===== config.mk =====
export PLATFORM = asap7
export DESIGN_NAME = pc_redirect_unit_flat
export DESIGN_NICKNAME = d
export VERILOG_FILES = /design/src/rtl/pc_redirect_unit_if.sv /design/src/rtl/pc_redirect_unit.sv /design/src/flat_wrapper.sv
export SDC_FILE = /design/constraint.sdc
export NUM_CORES = 1
export LEC_CHECK = 0
export BUFFER_PORTS_ARGS = -buffer_cell BUFx2_ASAP7_75t_R
export CAP_MARGIN = 15
export CORE_MARGIN = 1.2
export CORE_UTILIZATION = 57
export CORNER = WC
export CTS_BUF_LIST = BUFx2_ASAP7_75t_R
export DETAILED_ROUTE_END_ITERATION = 12
export MAX_ROUTING_LAYER = M5
export PLACE_DENSITY = 0.92
export SYNTH_ARGS = -nofsm -noshare
export SYNTH_HDL_FRONTEND = slang
export SYNTH_SLANG_ARGS = --single-unit

===== constraint.sdc =====
# times in ps, capacitances in fF
create_clock -name Clk -period 750 [get_ports Clk]
set_input_delay 112.5 -clock Clk [delete_from_list [all_inputs] [get_ports Clk]]
set_output_delay 112.5 -clock Clk [all_outputs]
set_load 5 [all_outputs]

===== src/rtl/pc_redirect_unit_if.sv =====
// Fetch-PC interface: hazard/MEM-stage controls in, fetch PC and flush/trap status out.
interface pc_redirect_unit_if #(
  parameter int unsigned WIDTH = 32
);
  logic             PCWrite;
  logic             Redirect;
  logic [WIDTH-1:0] RedirectTarget;
  logic [WIDTH-1:0] PCResult;
  logic [WIDTH-1:0] PCPlusInc;
  logic             Flush;
  logic             RedirectPending;
  logic             Trap;
  logic [WIDTH-1:0] EPC;

  modport master (
    output PCWrite, Redirect, RedirectTarget,
    input  PCResult, PCPlusInc, Flush, RedirectPending, Trap, EPC
  );

  modport slave (
    input  PCWrite, Redirect, RedirectTarget,
    output PCResult, PCPlusInc, Flush, RedirectPending, Trap, EPC
  );
endinterface


===== src/rtl/pc_redirect_unit.sv =====
// Fetch program counter with stall-tolerant branch/jump redirect and misaligned-target trap.
module pc_redirect_unit #(
  parameter int unsigned     WIDTH        = 32,
  parameter logic [WIDTH-1:0] RESET_VECTOR = '0,
  parameter int unsigned     INC          = 4,
  parameter logic [WIDTH-1:0] TRAP_VECTOR  = WIDTH'('h80),
  parameter int unsigned     ALIGN_BITS   = 2
) (
  input logic               Clk,
  input logic               Reset,
  pc_redirect_unit_if.slave bus
);

  logic [WIDTH-1:0] pc;
  logic [WIDTH-1:0] pending_target;
  logic [WIDTH-1:0] epc;
  logic             pending;
  logic             flush;
  logic             trap;
  logic             misaligned_c;

  // A zero-width alignment field disables the trap entirely.
  generate
    if (ALIGN_BITS == 0) begin : g_no_align
      assign misaligned_c = 1'b0;
    end else begin : g_align
      assign misaligned_c = bus.Redirect && (bus.RedirectTarget[ALIGN_BITS-1:0] != '0);
    end
  endgenerate

  // Rules are prioritised: trap, redirect, stalled redirect, pending release, advance, hold.
  always_ff @(posedge Clk or posedge Reset) begin
    if (Reset) begin
      pc             <= RESET_VECTOR;
      pending_target <= '0;
      epc            <= '0;
      pending        <= 1'b0;
      flush          <= 1'b0;
      trap           <= 1'b0;
    end else begin
      flush <= 1'b0;
      trap  <= 1'b0;
      if (misaligned_c) begin
        pc      <= TRAP_VECTOR;
        epc     <= bus.RedirectTarget;
        trap    <= 1'b1;
        flush   <= 1'b1;
        pending <= 1'b0;
      end else if (bus.Redirect && bus.PCWrite) begin
        pc      <= bus.RedirectTarget;
        flush   <= 1'b1;
        pending <= 1'b0;
      end else if (bus.Redirect) begin
        pending_target <= bus.RedirectTarget;
        pending        <= 1'b1;
        flush          <= 1'b1;
      end else if (pending && bus.PCWrite) begin
        // Pipeline was already squashed when the redirect was captured.
        pc      <= pending_target;
        pending <= 1'b0;
      end else if (bus.PCWrite) begin
        pc <= pc + WIDTH'(INC);
      end
    end
  end

  assign bus.PCResult        = pc;
  assign bus.PCPlusInc       = pc + WIDTH'(INC);
  assign bus.Flush           = flush;
  assign bus.RedirectPending = pending;
  assign bus.Trap            = trap;
  assign bus.EPC             = epc;

endmodule


===== src/flat_wrapper.sv =====
// flat-port wrapper written by rule: the top's interface ports become plain ports
module pc_redirect_unit_flat 
#(
  parameter int unsigned     WIDTH        = 32,
  parameter logic [WIDTH-1:0] RESET_VECTOR = '0,
  parameter int unsigned     INC          = 4,
  parameter logic [WIDTH-1:0] TRAP_VECTOR  = WIDTH'('h80),
  parameter int unsigned     ALIGN_BITS   = 2
)
  (Clk, Reset, bus_PCWrite, bus_Redirect, bus_RedirectTarget, bus_PCResult, bus_PCPlusInc, bus_Flush, bus_RedirectPending, bus_Trap, bus_EPC);
  pc_redirect_unit_if #(.WIDTH(WIDTH)) bus_i ();
  input logic Clk;
  input logic Reset;
  input wire logic [$bits(bus_i.PCWrite)-1:0] bus_PCWrite;
  input wire logic [$bits(bus_i.Redirect)-1:0] bus_Redirect;
  input wire logic [$bits(bus_i.RedirectTarget)-1:0] bus_RedirectTarget;
  output wire logic [$bits(bus_i.PCResult)-1:0] bus_PCResult;
  output wire logic [$bits(bus_i.PCPlusInc)-1:0] bus_PCPlusInc;
  output wire logic [$bits(bus_i.Flush)-1:0] bus_Flush;
  output wire logic [$bits(bus_i.RedirectPending)-1:0] bus_RedirectPending;
  output wire logic [$bits(bus_i.Trap)-1:0] bus_Trap;
  output wire logic [$bits(bus_i.EPC)-1:0] bus_EPC;
  assign bus_i.PCWrite = bus_PCWrite;
  assign bus_i.Redirect = bus_Redirect;
  assign bus_i.RedirectTarget = bus_RedirectTarget;
  assign bus_PCResult = bus_i.PCResult;
  assign bus_PCPlusInc = bus_i.PCPlusInc;
  assign bus_Flush = bus_i.Flush;
  assign bus_RedirectPending = bus_i.RedirectPending;
  assign bus_Trap = bus_i.Trap;
  assign bus_EPC = bus_i.EPC;
  pc_redirect_unit #(.WIDTH(WIDTH), .RESET_VECTOR(RESET_VECTOR), .INC(INC), .TRAP_VECTOR(TRAP_VECTOR), .ALIGN_BITS(ALIGN_BITS)) u_core (.Clk(Clk), .Reset(Reset), .bus(bus_i));
endmodule

===== asap7_excerpts/config.mk =====
# From asap7/config.mk (excerpt)
# The design's config.mk overrides what is set with ?=.
export DONT_USE_CELLS          = *x1p*_ASAP7* *xp*_ASAP7*
export DONT_USE_CELLS          += SDF* ICG*
export IO_PLACER_H             ?= M4
export IO_PLACER_V             ?= M5
export PLACE_DENSITY ?= 0.60
export MIN_ROUTING_LAYER       ?= M2
export MIN_CLK_ROUTING_LAYER   ?= M4
export MAX_ROUTING_LAYER       ?= M7

===== asap7_excerpts/tech.lef =====
# From asap7/lef/asap7_tech_1x_201209.lef (excerpt)
LAYER M2
  TYPE ROUTING ;
  DIRECTION HORIZONTAL ;
  WIDTH 0.018 ;
  PITCH 0.045 0.036 ;
END M2
LAYER M3
  TYPE ROUTING ;
  DIRECTION VERTICAL ;
  PITCH 0.036 ;
  WIDTH 0.018 ;
END M3
LAYER M4
  TYPE ROUTING ;
  DIRECTION HORIZONTAL ;
  PITCH 0.048 ;
  WIDTH 0.024 ;
END M4
LAYER M5
  TYPE ROUTING ;
  DIRECTION VERTICAL ;
  PITCH 0.048 ;
  WIDTH 0.024 ;
END M5
LAYER M6
  TYPE ROUTING ;
  DIRECTION HORIZONTAL ;
  PITCH 0.064 ;
  WIDTH 0.032 ;
END M6
LAYER M7
  TYPE ROUTING ;
  DIRECTION VERTICAL ;
  PITCH 0.064 ;
  WIDTH 0.032 ;
  TYPE ROUTING ;
  DIRECTION VERTICAL ;
END M7
# From asap7/lef/asap7sc7p5t_28_R_1x_220121a.lef (excerpt)
SITE asap7sc7p5t
  CLASS CORE ;
  SIZE 0.054 BY 0.270 ;
END asap7sc7p5t

===== asap7_excerpts/setRC.tcl =====
# From asap7/setRC.tcl (excerpt)
# Resistance in kohm and capacitance in fF, per um of wire. Final timing uses extracted values instead.
set_layer_rc -layer M2 -resistance 4.62311E-02 -capacitance 1.84542E-01
set_layer_rc -layer M3 -resistance 3.63251E-02 -capacitance 1.53955E-01
set_layer_rc -layer M4 -resistance 2.03083E-02 -capacitance 1.89434E-01
set_layer_rc -layer M5 -resistance 1.93005E-02 -capacitance 1.71593E-01
set_layer_rc -layer M6 -resistance 1.18619E-02 -capacitance 1.76146E-01
set_layer_rc -layer M7 -resistance 1.25311E-02 -capacitance 1.47030E-01
set_wire_rc -signal -resistance 3.23151E-02 -capacitance 1.73323E-01
set_wire_rc -clock -resistance 5.13971E-02 -capacitance 1.44549E-01

===== asap7_excerpts/cells.lib =====
/* An excerpt, not the whole library; the values are those that the flow read. Cells: for some kinds
   of gate, the type with the most total area after synthesis (run 1). It also covers part of the
   worst setup path after layout (run 1). Delay tables are given for some arcs of that path. All
   files have the units and conditions of the first. Other cells, attributes and tables are omitted.
   */
/* asap7/lib/NLDM/asap7sc7p5t_INVBUF_RVT_SS_nldm_220122.lib.gz */
library (asap7sc7p5t_INVBUF_RVT_SS_nldm_211120) {
  delay_model : table_lookup;
  capacitive_load_unit (1,ff);
  leakage_power_unit : "1pW";
  time_unit : "1ps";
  voltage_unit : "1V";
  nom_temperature : 100;
  nom_voltage : 0.63;
  operating_conditions (PVT_0P63V_100C) {
    process : 1;
    temperature : 100;
    voltage : 0.63;
  }
  lu_table_template (delay_template_7x7_x1) {
    variable_1 : input_net_transition;
    variable_2 : total_output_net_capacitance;
  }
  cell (BUFx2_ASAP7_75t_R) {
    area : 0.0729;
    leakage_power () {
      value : 1885.9;
    }
    pin (Y) {
      direction : output;
      function : "A";
      max_capacitance : 92.16;
      timing () {
        related_pin : "A";
        timing_sense : positive_unate;
        timing_type : combinational;
        cell_rise (delay_template_7x7_x1) {
          index_1 ("5, 10, 20, 40, 80, 160, 320");
          index_2 ("1.44, 2.88, 5.76, 11.52, 23.04, 46.08, 92.16");
          values ( \
            "24.4071, 29.7048, 39.3654, 58.0474, 95.0163, 168.819, 316.285", \
            "26.3042, 31.6256, 41.1868, 59.9505, 96.839, 170.67, 318.201", \
            "29.897, 35.1704, 44.8399, 63.53, 100.531, 174.337, 321.807", \
            "36.702, 41.9959, 51.6744, 70.2806, 107.291, 181.112, 328.579", \
            "46.8935, 52.3365, 62.1418, 80.8792, 117.768, 191.583, 339.081", \
            "60.9308, 66.7068, 76.5867, 95.437, 132.318, 205.994, 353.48", \
            "79.8397, 86.3696, 96.8407, 115.442, 152.355, 226.391, 373.977" \
          );
        }
      }
    }
    pin (A) {
      direction : input;
      capacitance : 0.5065;
    }
  }
  cell (INVx1_ASAP7_75t_R) {
    area : 0.04374;
    leakage_power () {
      value : 707.158;
    }
    pin (Y) {
      direction : output;
      function : "!A";
      max_capacitance : 46.08;
    }
    pin (A) {
      direction : input;
      capacitance : 0.578766;
    }
  }
}
/* asap7/lib/NLDM/asap7sc7p5t_OA_RVT_SS_nldm_211120.lib.gz */
library (asap7sc7p5t_OA_RVT_SS_nldm_211120) {
  cell (OA21x2_ASAP7_75t_R) {
    area : 0.10206;
    leakage_power () {
      value : 2495.68;
    }
    pin (Y) {
      direction : output;
      function : "(A1 * B) + (A2 * B)";
      max_capacitance : 92.16;
    }
    pin (A1) {
      direction : input;
      capacitance : 0.513005;
    }
    pin (A2) {
      direction : input;
      capacitance : 0.542924;
    }
    pin (B) {
      direction : input;
      capacitance : 0.531608;
    }
  }
}
/* asap7/lib/NLDM/asap7sc7p5t_SEQ_RVT_SS_nldm_220123.lib */
library (asap7sc7p5t_SEQ_RVT_SS_nldm_220123) {
  cell (DFFASRHQNx1_ASAP7_75t_R) {
    area : 0.37908;
    leakage_power () {
      value : 4004.39;
    }
    pin (QN) {
      direction : output;
      function : "IQN";
      max_capacitance : 46.08;
    }
    pin (CLK) {
      direction : input;
      capacitance : 0.433982;
    }
    pin (D) {
      direction : input;
      capacitance : 0.527811;
    }
    pin (RESETN) {
      direction : input;
      capacitance : 0.704025;
    }
    pin (SETN) {
      direction : input;
      capacitance : 1.02641;
    }
    ff (IQN,IQNN) {
      clear : "!SETN";
      clocked_on : "CLK";
      next_state : "!D";
      preset : "!RESETN";
    }
  }
}
/* asap7/lib/NLDM/asap7sc7p5t_SIMPLE_RVT_SS_nldm_211120.lib.gz */
library (asap7sc7p5t_SIMPLE_RVT_SS_nldm_211120) {
  lu_table_template (delay_template_7x7_x1) {
    variable_1 : input_net_transition;
    variable_2 : total_output_net_capacitance;
  }
  cell (NAND2x1_ASAP7_75t_R) {
    area : 0.08748;
    leakage_power () {
      value : 1019.9;
    }
    pin (Y) {
      direction : output;
      function : "(!A) + (!B)";
      max_capacitance : 46.08;
    }
    pin (A) {
      direction : input;
      capacitance : 0.924899;
    }
    pin (B) {
      direction : input;
      capacitance : 0.924444;
    }
  }
  cell (OR3x1_ASAP7_75t_R) {
    area : 0.08748;
    pin (Y) {
      direction : output;
      function : "(A) + (B) + (C)";
      max_capacitance : 46.08;
      timing () {
        related_pin : "C";
        timing_sense : positive_unate;
        timing_type : combinational;
        cell_fall (delay_template_7x7_x1) {
          index_1 ("5, 10, 20, 40, 80, 160, 320");
          index_2 ("0.72, 1.44, 2.88, 5.76, 11.52, 23.04, 46.08");
          values ( \
            "43.1336, 48.6578, 57.6897, 73.1781, 101.795, 157.706, 269.092", \
            "44.2832, 49.8127, 58.8612, 74.3498, 102.966, 158.86, 270.26", \
            "46.2898, 51.8108, 60.8392, 76.32, 104.954, 160.882, 272.265", \
            "49.9615, 55.4759, 64.4735, 79.9924, 108.598, 164.506, 275.89", \
            "55.8616, 61.5917, 70.8082, 86.4769, 115.17, 171.063, 282.463", \
            "63.9555, 70.0792, 79.7669, 95.8531, 124.937, 181.136, 292.48", \
            "75.9836, 82.5547, 92.858, 109.67, 139.301, 195.703, 307.468" \
          );
        }
      }
    }
    pin (A) {
      direction : input;
      capacitance : 0.549179;
    }
    pin (B) {
      direction : input;
      capacitance : 0.510903;
    }
    pin (C) {
      direction : input;
      capacitance : 0.511424;
    }
  }
}

# Cells and area after synthesis (run 1), for the excerpt's cell types
[synth_cells_by_type] cell="DFFASRHQNx1" count=99 total_area_um2=37.529
[synth_cells_by_type] cell="OA21x2" count=86 total_area_um2=8.777
[synth_cells_by_type] cell="NAND2x1" count=50 total_area_um2=4.374
[synth_cells_by_type] cell="INVx1" count=96 total_area_um2=4.199
[synth_cells_by_type] cell="BUFx2" count=45 total_area_um2=3.280
[synth_cells_by_type] cell="OR3x1" count=23 total_area_um2=2.012
[synth_cells_by_type] cell="other types (27)" count=232 total_area_um2=25.923
[synth_cells_by_type] cell="all cells" count=631 total_area_um2=86.095

# Cell delays on the worst setup path of the routed design (run 1)
# Loads are pin plus wire capacitance. Wire resistance can move a delay away from a plain table lookup.
[layout_path_start] path_kind="register -> output" launch_clock_arrival_ps=113.2
[layout_arcs] cell="DFFASRHQNx1" pins="CLK to QN" edge_in_out="rise to fall" wire_delay_in_ps=0.0 in_slew_ps=81.7 load_fF=3.94 arc_delay_ps=135.0
[layout_arcs] cell="OR4x2" pins="A to Y" edge_in_out="fall to fall" wire_delay_in_ps=0.2 in_slew_ps=72.5 load_fF=5.44 arc_delay_ps=96.6
[layout_arcs] cell="OR3x1" pins="C to Y" edge_in_out="fall to fall" wire_delay_in_ps=1.0 in_slew_ps=50.8 load_fF=3.86 arc_delay_ps=71.3
[layout_arcs] cell="OR3x2" pins="C to Y" edge_in_out="fall to fall" wire_delay_in_ps=0.3 in_slew_ps=52.3 load_fF=5.56 arc_delay_ps=78.6
[layout_arcs] cell="OR2x2" pins="B to Y" edge_in_out="fall to fall" wire_delay_in_ps=0.9 in_slew_ps=45.8 load_fF=1.79 arc_delay_ps=47.6
[layout_arcs] cell="XNOR2x2" pins="B to Y" edge_in_out="fall to rise" wire_delay_in_ps=0.3 in_slew_ps=19.9 load_fF=0.86 arc_delay_ps=44.6
[layout_arcs] cell="BUFx2" pins="A to Y" edge_in_out="rise to rise" wire_delay_in_ps=0.1 in_slew_ps=16.4 load_fF=5.12 arc_delay_ps=41.1
[layout_capture] t_arrival_ps=631.4 required_time_ps=637.5 slack_ps=6.1

==> results.md, run 1 <==
* Hold Path Class: in2reg
* Detail Route M3 WL at 953 um
* M2 WL at 635 um
* Initial core utilization at 59.4%
* Fin util at 70.9%
* Post-synthesis adder-cell area fraction at 0%
* Die area at 216 sq um
* Initial drt markers at 227
* Max-capacitance violation count at 0
* Routed via count at 6906
* Share of layout cells above drive strength 1 at 42.6%
* Global-route wire length before repair at 3.12 mm
* WL M4 at 355 um
* Hold Vio Cnt, Final at 0
* Period utilization at 99.2%
* Maximum clock frequency at 1340 MHz
* Die Span X at 14.7 um
* Row cnt at 44
* Final-report setup violation count at 0
* Port bufs at 134
* Area post-placement at 100 sq um
* RSZ-0062 raised after global routing: yes
* Dpl hpwl at 1.51 mm
* Slack of the critical path at 6.10 ps
* Final wirelength at 2.03 mm
* Seq/Total Area, Yosys at 43.6%
* Seq cells post-synth at 99
* Worst skew pair latency at 114 ps
* Vias in the first global route at 6124
* Synth unique cells at 33
* CTS Buffer Depth at 2
* Max Slew Vio Count at 0
* Io pins at 135
* Ys flop type: DFFASRHQNx1
* Residual DRC at 0
* Total grt overflow at 0
* Ant diodes at 0
* Root buf cell: BUFx2
* Power Density at 2880 nW/um^2
* Area of the core at 145 sq um
* Htree depth at 3
* # nets final at 892
* Via/cell ratio at 7.28
* GP Congestion at 0.664
* Area growth syn-to-layout at 19.5%
* Compound-Gate Fraction of Synth Area at 23.9%
* Clock-pin transition on the worst setup and hold timing paths at 82 ps
* Pre-CTS setup slack at 98.3 ps
* Routed wire per std cell at 2.14 um
* Yosys top cell area share at 43.6%
* Top cells by area, synth: DFFASRHQNx1 44%, OA21x2 10%, NAND2x1 5.1%, INVx1 4.9%, BUFx2 3.8%
* Crit path max fanout at 8
* Setup crit start kind: flip-flop
* Gr usage total at 14.9%
* Post-synthesis area per instance at 0.136 sq um
* CTS tree: built
* Simple-Gate Fraction of Synth Area at 20.0%
* Post-route minimum period at 744 ps
* Synthesized area at 86.1 sq um
* Clock skew at 14.1 ps
* CP Class: reg2out
* Largest family of logic cells by synthesized area: compound AO/OA/AOI/OAI gates
* Drt first pass iters at 4
* Outcome: finished, final reports clean
* Chip height at 14.7 um
* Xor/xnor share of the synthesized area at 3.54%
* Worst-Margin Slew at 231 ps
* DRT antenna net count at 0
* Most frequent cells in the layout: 168 x BUFx2, 99 x DFFASRHQNx1, 99 x TIEHIx1
* Peak supply drop at 1.18 mV
* # hold bufs at CTS at 0
* Commonest non-fill, non-tap cell in the layout: BUFx2
* Setup crit end kind: output port
* Relative slew slack at 27.7%
* Max Used Layer: M5
* Finished Cell Area at 103 sq um
* Clock sink count at 99
* CTS Buf Count at 9
* Leakage Power at 1010 nW
* Syn Inst Count at 631
* Worst Path Arrival at 631 ps
* Largest net degree at the start of global routing at 61
* Async S/R FF share, synth at 100%
* Syn. warnings at 1
* Cell taking the most area after synthesis: DFFASRHQNx1
* Req. time, crit path at 638 ps
-- flip-flops by register name (all words and copies together) (netlist names) --
name	count
u_core.bus.EPC	32
u_core.bus.Flush	1
u_core.bus.PCResult	32
u_core.bus.RedirectPending	1
u_core.bus.Trap	1
u_core.pending_target	32
-- final cells by class --
class | count | area [sq um]
timing repair buffer | 163 | 12.0
clock inverter | 7 | 0.642
tap | 88 | 2.57
inverter | 96 | 4.27
clock buffer | 9 | 0.656
sequential | 99 | 37.5
multi-input combinational | 388 | 40.9
fill | 756 | 42.1
tie | 99 | 4.33
-- cells in the mapped netlist, types with 2 or more instances --
| library cell | number |
|---|---|
| AND2x2 | 20 |
| AND3x1 | 14 |
| AND4x1 | 13 |
| AND5x1 | 2 |
| AO21x1 | 25 |
| AO221x1 | 9 |
| AO22x1 | 2 |
| AO31x2 | 3 |
| AO32x1 | 12 |
| AOI221x1 | 3 |
| BUFx2 | 45 |
| DFFASRHQNx1 | 99 |
| INVx1 | 96 |
| NAND2x1 | 50 |
| NOR2x1 | 9 |
| NOR3x1 | 3 |
| OA211x2 | 12 |
| OA21x2 | 86 |
| OA22x2 | 5 |
| OAI21x1 | 17 |
| OAI22x1 | 6 |
| OR2x2 | 37 |
| OR3x1 | 23 |
| OR4x1 | 10 |
| OR5x1 | 5 |
| XNOR2x2 | 18 |
-- kinds of logic after synthesis --
| group | after synthesis |
|---|---|
| compound gates | 182 |
| xor+xnor | 19 |
| buf+inv | 143 |
| flops | 99 |
| other cells | 1 |
| simple gates | 187 |
-- power breakdown --
part,switching [mW],total (mW),internal [mW]
logic,0.0638,0.111,0.0462
registers,0.0102,0.128,0.117
clock network,0.0439,0.0580,0.0141
total,0.118,0.296,0.177
-- timing repair --
| item | in CTS | in global routing |
|---|---|---|
| endpoints found under the setup margin | 7 | 5 |
| pin swaps | 2 | 3 |
| setup buffers | 6 | 14 |
| resized for setup | 2 | 1 |
-- metal layers --
metal  vias to the layer above  GRT usage (%)
M1                        2470              -
M2                        3649           25.7
M3                         692           21.9
M4                          95           4.84
M5                           0           3.85
M6                           0              -
M7                           -              -
-- critical path, cell delays in order (launching register included) --
cell and delay (ps):
DFFASRHQNx1 135, OR4x2 97, OR3x1 71, OR3x2 79
OR2x2 48, XNOR2x2 45, BUFx2 41
-- path summary, 6_finish.rpt --
kind	startpoint	end	slack [ps]	cells after the start
setup / recovery	u_core.bus.PCResult[11]	bus_PCPlusInc[25]	6	6
hold / removal	bus_RedirectTarget[30]	u_core.pending_target[30]	18	2
setup reg to reg	u_core.bus.RedirectPending	u_core.bus.PCResult[16]	174	6
hold reg to reg	u_core.bus.PCResult[1]	u_core.bus.PCResult[1]	83	1
max in group asynchronous	Reset	u_core.bus.EPC[15]	528	3
min in group asynchronous	Reset	u_core.bus.Trap	32	2
-- per-stage QoR --
stage                     power [mW]  setup TNS, ps  hold WS (ps)  instances
after floorplan                0.215              0          80.6        729
after global placement         0.237              0          84.1        913
after detailed placement       0.239              0          87.3        913
after CTS                      0.294              0          16.5        935
after global routing           0.306          -11.2          8.34        949
final                          0.296              0          18.2        949
No activity file was read; power rests on OpenSTA's default activity.
==> inputs of run 2 (changes only) <==
Clock period 750 ps to 700 ps, I/O delays scaled along.
==> run 2 against run 1 <==
Clock-buffer cell count unchanged. Cell count up 2.4%. Clock skew down 3.4 ps. Sequential share of layout area down 0.74 points. Global-route usage up 0.33 points. Sequential cell count unchanged. Utilization up 1.5 points. Hold slack worse by 1.7 ps. Sequential power up 5%. Wire length up 3.1%. Die area unchanged. Total power up 6.5%.
==> results.md, run 2 (synthesized netlist as in run 1, its figures left out) <==
* Outcome: finished, final reports clean
* Seq pwr share at 42.9%
* Most frequent cells in the layout: 180 x BUFx2, 99 x DFFASRHQNx1, 99 x TIEHIx1
* Hold Path Class: in2reg
* Area of the core at 145 sq um
* Sw Ratio at 39.2%
* Area growth syn-to-layout at 21.9%
* Setup TNS at 0 ps
* Delay-heaviest family, CP: simple AND/OR/NAND/NOR gates
* Comb pwr share at 39.1%
* Via/cell ratio at 7.23
* Detail Route M3 WL at 979 um
* Root buf cell: BUFx2
* Hold Path Cell Cnt at 2
* P_int at 0.191 mW
* Hold Vio Cnt, Final at 0
* Total grt overflow at 0
* Filler Cell Count at 700
* Worst-Margin Slew at 257 ps
* Gr usage total at 15.2%
* CP max stage cell: DFFASRHQNx1
* Clock-pin transition on the worst setup and hold timing paths at 75 ps
* Req. time, crit path at 595 ps
* Row cnt at 44
* Worst skew pair latency at 109 ps
* Leakage Power at 1070 nW
* Setup crit start kind: flip-flop
* Routed via count at 7025
* DRT antenna net count at 0
* Dpl hpwl at 1.49 mm
* Final wirelength at 2.09 mm
* Worst Path Arrival at 595 ps
* Relative slew slack at 19.5%
* # nets final at 916
* Htree depth at 3
* CTS Buffer Depth at 2
* Hold path start: bus_RedirectTarget[15]
* Routed wire per std cell at 2.15 um
* Max Slew Vio Count at 0
* CTS tree: built
* # placed instances at 917
* Initial drt markers at 194
* Post-route minimum period at 700 ps
* Commonest non-fill, non-tap cell in the layout: BUFx2
* Clock skew at 10.7 ps
* Worst r2r src: u_core.bus.RedirectPending
* Clock power share at 18.0%
* Pre-CTS setup slack at 58.3 ps
* Io pins at 135
* Die Span X at 14.7 um
* Drt first pass iters at 4
* Worst path cell trace: OR5x2 -> OR4x1 -> NOR3x1 -> BUFx3 -> AO21x1 -> AND2x2 -> BUFx6f
* Fin util at 72.4%
* Max incr delay on CP at 109 ps
* Port bufs at 134
* M2 WL at 663 um
* Peak supply drop at 0.976 mV
* CTS Buf Count at 9
* Final Non-Filler Cells at 972
* Slack of the critical path at 0.0732 ps
* Final-report setup violation count at 0
* Bufs and invs on worst path at 2
* CP Class: reg2out
* Ant diodes at 0
* Vias in the first global route at 6408
* Residual DRC at 0
* WL M4 at 344 um
* Die area at 216 sq um
* Setup crit end kind: output port
* CP Depth at 7
* Period utilization at 100%
* Global-route wire length before repair at 3.22 mm
* GP Congestion at 0.683
* # hold bufs at CTS at 0
* Clock sink count at 99
* Reg2Reg Depth at 6
* Crit path max fanout at 6
* CP startpoint: u_core.bus.PCResult[3]
* Worst hold slack at 16.5 ps
* Largest net degree at the start of global routing at 75
* Max-capacitance violation count at 0
* RSZ-0062 raised after global routing: yes
* Maximum clock frequency at 1430 MHz
* Share of layout cells above drive strength 1 at 44.2%
* Initial core utilization at 59.4%
* Power Density at 3000 nW/um^2
* Sw power at 0.124 mW
* Chip height at 14.7 um
## run 2: cell types whose count changed in the layout (fill, tap and decap cells not counted), moves of 2 or more
cell    previous run  this run
BUFx3              3         8
BUFx6f             1         8
INVx6              3         0
INVx3              2         4
BUFx2            168       180
## run 2: per-stage QoR
step / instance area [sq um] / power [mW]
6_report: 105 / 0.315
5_1_grt: 105 / 0.325
4_1_cts: 103 / 0.311
3_5_place_dp: 100 / 0.256
3_3_place_gp: 100 / 0.255
2_1_floorplan: 90.4 / 0.230
## run 2: per-layer routing
layer | track usage, % | up-vias | part of all wire, %
M7 | - | - | 0
M6 | - | 0 | 0
M5 | 4.33 | 0 | 5.1
M4 | 4.47 | 101 | 16
M3 | 22.4 | 720 | 47
M2 | 26.3 | 3687 | 32
M1 | - | 2517 | -
## run 2: layout make-up
type | instances | area (sq um) | share of cell area, %
Tap cell | 88 | 2.57 | 2.44
Timing Repair Buffer | 187 | 14.3 | 13.7
Clock buffer | 9 | 0.656 | 0.625
Inverter | 96 | 4.27 | 4.07
Multi-Input combinational cell | 388 | 40.9 | 38.9
Tie cell | 99 | 4.33 | 4.13
Sequential cell | 99 | 37.5 | 35.7
Clock inverter | 6 | 0.423 | 0.403
## run 2: power groups by stage
stage	clock network [mW]	registers [mW]	logic, mW
2_1_floorplan	0	0.139	0.0911
3_3_place_gp	0	0.140	0.115
3_5_place_dp	0	0.140	0.115
4_1_cts	0.0563	0.135	0.120
5_1_grt	0.0598	0.136	0.128
6_report	0.0567	0.135	0.123
## run 2: path summary, 6_finish.rpt
path	endpoint	slack, ps
setup / recovery	bus_PCPlusInc[24]	0.07
hold / removal	u_core.pending_target[15]	17
setup reg to reg	u_core.bus.PCResult[25]	159
hold reg to reg	u_core.bus.PCResult[0]	76
max in group asynchronous	u_core.bus.PCResult[1]	466
min in group asynchronous	u_core.bus.Trap	47
## run 2: what timing repair did
| item | CTS | global route |
|---|---|---|
| setup endpoints to repair | 11 | 13 |
| gates resized for setup | 3 | 26 |
| pin swaps | 6 | 15 |
| setup buffers | 25 | 15 |
==> inputs of run 3 (changes only) <==
Settings changed: CORE_UTILIZATION 57 to 50, PLACE_DENSITY 0.92 to 0.84.
==> run 3 against run 2 <==
Hold slack worse by 2.5 ps. Via count down 0.60%. Maximum frequency up 0.70%. First-iteration DRC count down 5.2%. Clock skew up 1.6 ps. Total power up 0.56%. Wire length down 0.91%. Utilization down 11 points. Sequential share of layout area up 0.089 points. Die area up 12%. Critical path type unchanged. Clock power up 6.2%.
==> results.md, run 3 (synthesized netlist as in run 1, its figures left out) <==
* Outcome: finished, final reports clean
* Dpl hpwl at 1.50 mm
* Row cnt at 48
* Delay-heaviest family, CP: simple AND/OR/NAND/NOR gates
* Final-report setup violation count at 0
* Initial drt markers at 184
* Io pins at 135
* Initial core utilization at 50.8%
* Htree depth at 3
* Die Span X at 15.5 um
* CTS Buffer Depth at 2
* Power Density at 3030 nW/um^2
* Die area at 241 sq um
* Finished Cell Area at 105 sq um
* Clock skew at 12.3 ps
* CP Class: reg2out
* Area growth syn-to-layout at 21.6%
* Share of layout cells above drive strength 1 at 43.7%
* Worst r2r src: u_core.bus.PCResult[2]
* Final Non-Filler Cells at 973
* Max-capacitance violation count at 0
* Area of the core at 169 sq um
* Worst skew pair latency at 111 ps
* CP max stage cell: DFFASRHQNx1
* Area post-placement at 101 sq um
* Hold Path Class: in2reg
* Bufs and invs on worst path at 2
* Hold Vio Cnt, Final at 0
* Relative slew slack at 22.8%
* Global-route wire length before repair at 3.23 mm
* CTS Buf Count at 9
* Worst hold slack at 14.1 ps
* Worst path cell trace: OR4x1 -> OR3x1 -> OR3x2 -> BUFx6f -> OA21x2 -> NOR2x1 -> BUFx3
* Worst-Margin Slew at 247 ps
* Worst Path Arrival at 590 ps
* Port bufs at 134
* # nets final at 908
* Grt M3 use at 19.5%
* M2 Use GR at 25.2%
* Routed via count at 6983
* Final wirelength at 2.08 mm
* Total grt overflow at 0
* Peak supply drop at 0.944 mV
* Period utilization at 99.3%
* Commonest non-fill, non-tap cell in the layout: BUFx2
* Setup crit start kind: flip-flop
* Leakage Power at 1050 nW
* Via/cell ratio at 7.18
* GP Congestion at 0.637
* M4 GRT Util at 3.06%
* Clock sink count at 99
* PnR Total Power at 0.317 mW
* Most frequent cells in the layout: 177 x BUFx2, 99 x DFFASRHQNx1, 99 x TIEHIx1
* RSZ-0062 raised after global routing: yes
* Req. time, crit path at 595 ps
* Ant diodes at 0
* DRT antenna net count at 0
* Chip height at 15.5 um
* Drt first pass iters at 4
* Residual DRC at 0
* # placed instances at 927
* Gr usage total at 13.5%
* Clock-pin transition on the worst setup and hold timing paths at 79 ps
* Max Slew Vio Count at 0
* Vias in the first global route at 6197
* Root buf cell: BUFx2
* CTS tree: built
* Setup crit end kind: output port
* CP startpoint: u_core.bus.PCResult[12]
* Post-route minimum period at 695 ps
* Most used routing layer: M2
* Routed wire per std cell at 2.13 um
* Crit path max fanout at 7
* Max incr delay on CP at 115 ps
* Maximum clock frequency at 1440 MHz
* Largest net degree at the start of global routing at 65
* Hold path start: bus_RedirectTarget[15]
==> run 3: cell types whose count changed in the layout (fill, tap and decap cells not counted) <==
| cell | change |
|---|---|
| BUFx3 | -3 |
| INVx3 | -2 |
| INVx2 | -1 |
| INVx5 | +1 |
| AND3x4 | +1 |
| INVx4 | +2 |
| BUFx5 | +1 |
| BUFx6f | -2 |
| OR5x2 | -1 |
| OR5x1 | +1 |
| AND3x2 | -1 |
| BUFx2 | -3 |
==> run 3: stage by stage <==
step           TNS (ps)  util (%)  setup slack [ps]
2_1_floorplan         0         -              72.5
3_3_place_gp          0      59.5              95.3
3_5_place_dp          0      59.5              92.0
4_1_cts           -4.15      61.3             -4.15
5_1_grt           -61.7      61.8             -18.5
6_report              0      61.8              4.96
==> run 3: path summary, 6_finish.rpt <==
check                                                 end  cells past startpoint  slack (ps)
worst min-delay path            u_core.pending_target[15]                      2          14
min in group asynchronous              u_core.bus.EPC[11]                      2          31
max in group asynchronous       u_core.pending_target[30]                      3         472
worst max register to register    u_core.bus.PCResult[19]                      7         200
worst max-delay path                    bus_PCPlusInc[26]                      7           5
worst min register to register     u_core.bus.PCResult[1]                      1          81
==> run 3: timing repair <==
action / CTS / global route
hold buffers: 0 / 1
setup endpoints to repair: 13 / 13
setup buffers: 24 / 5
pin swaps: 7 / 8
gates resized for setup: 1 / 17
endpoints found under the hold margin: 0 / 1
==> run 3: cell type report <==
type / instances / area [sq um]
fill: 904 / 64.6
tap: 96 / 2.80
multi-input combinational: 388 / 41.0
clock buffer: 10 / 0.729
inverter: 96 / 4.27
clock inverter: 6 / 0.496
sequential: 99 / 37.5
timing repair buffer: 179 / 13.6
tie: 99 / 4.33
==> run 3: metal layers <==
metal  vias up  routed length [um]
M1        2502                   -
M2        3745                 723
M3         647                 952
M4          89                 305
M5           0                  94
M6           0                   0
M7           -                   0
==> run 3: report_power, final <==
group	switching [mW]	internal, mW
clock	0.0453	0.0149
combinational	0.0700	0.0511
sequential	0.00941	0.125
total	0.125	0.191
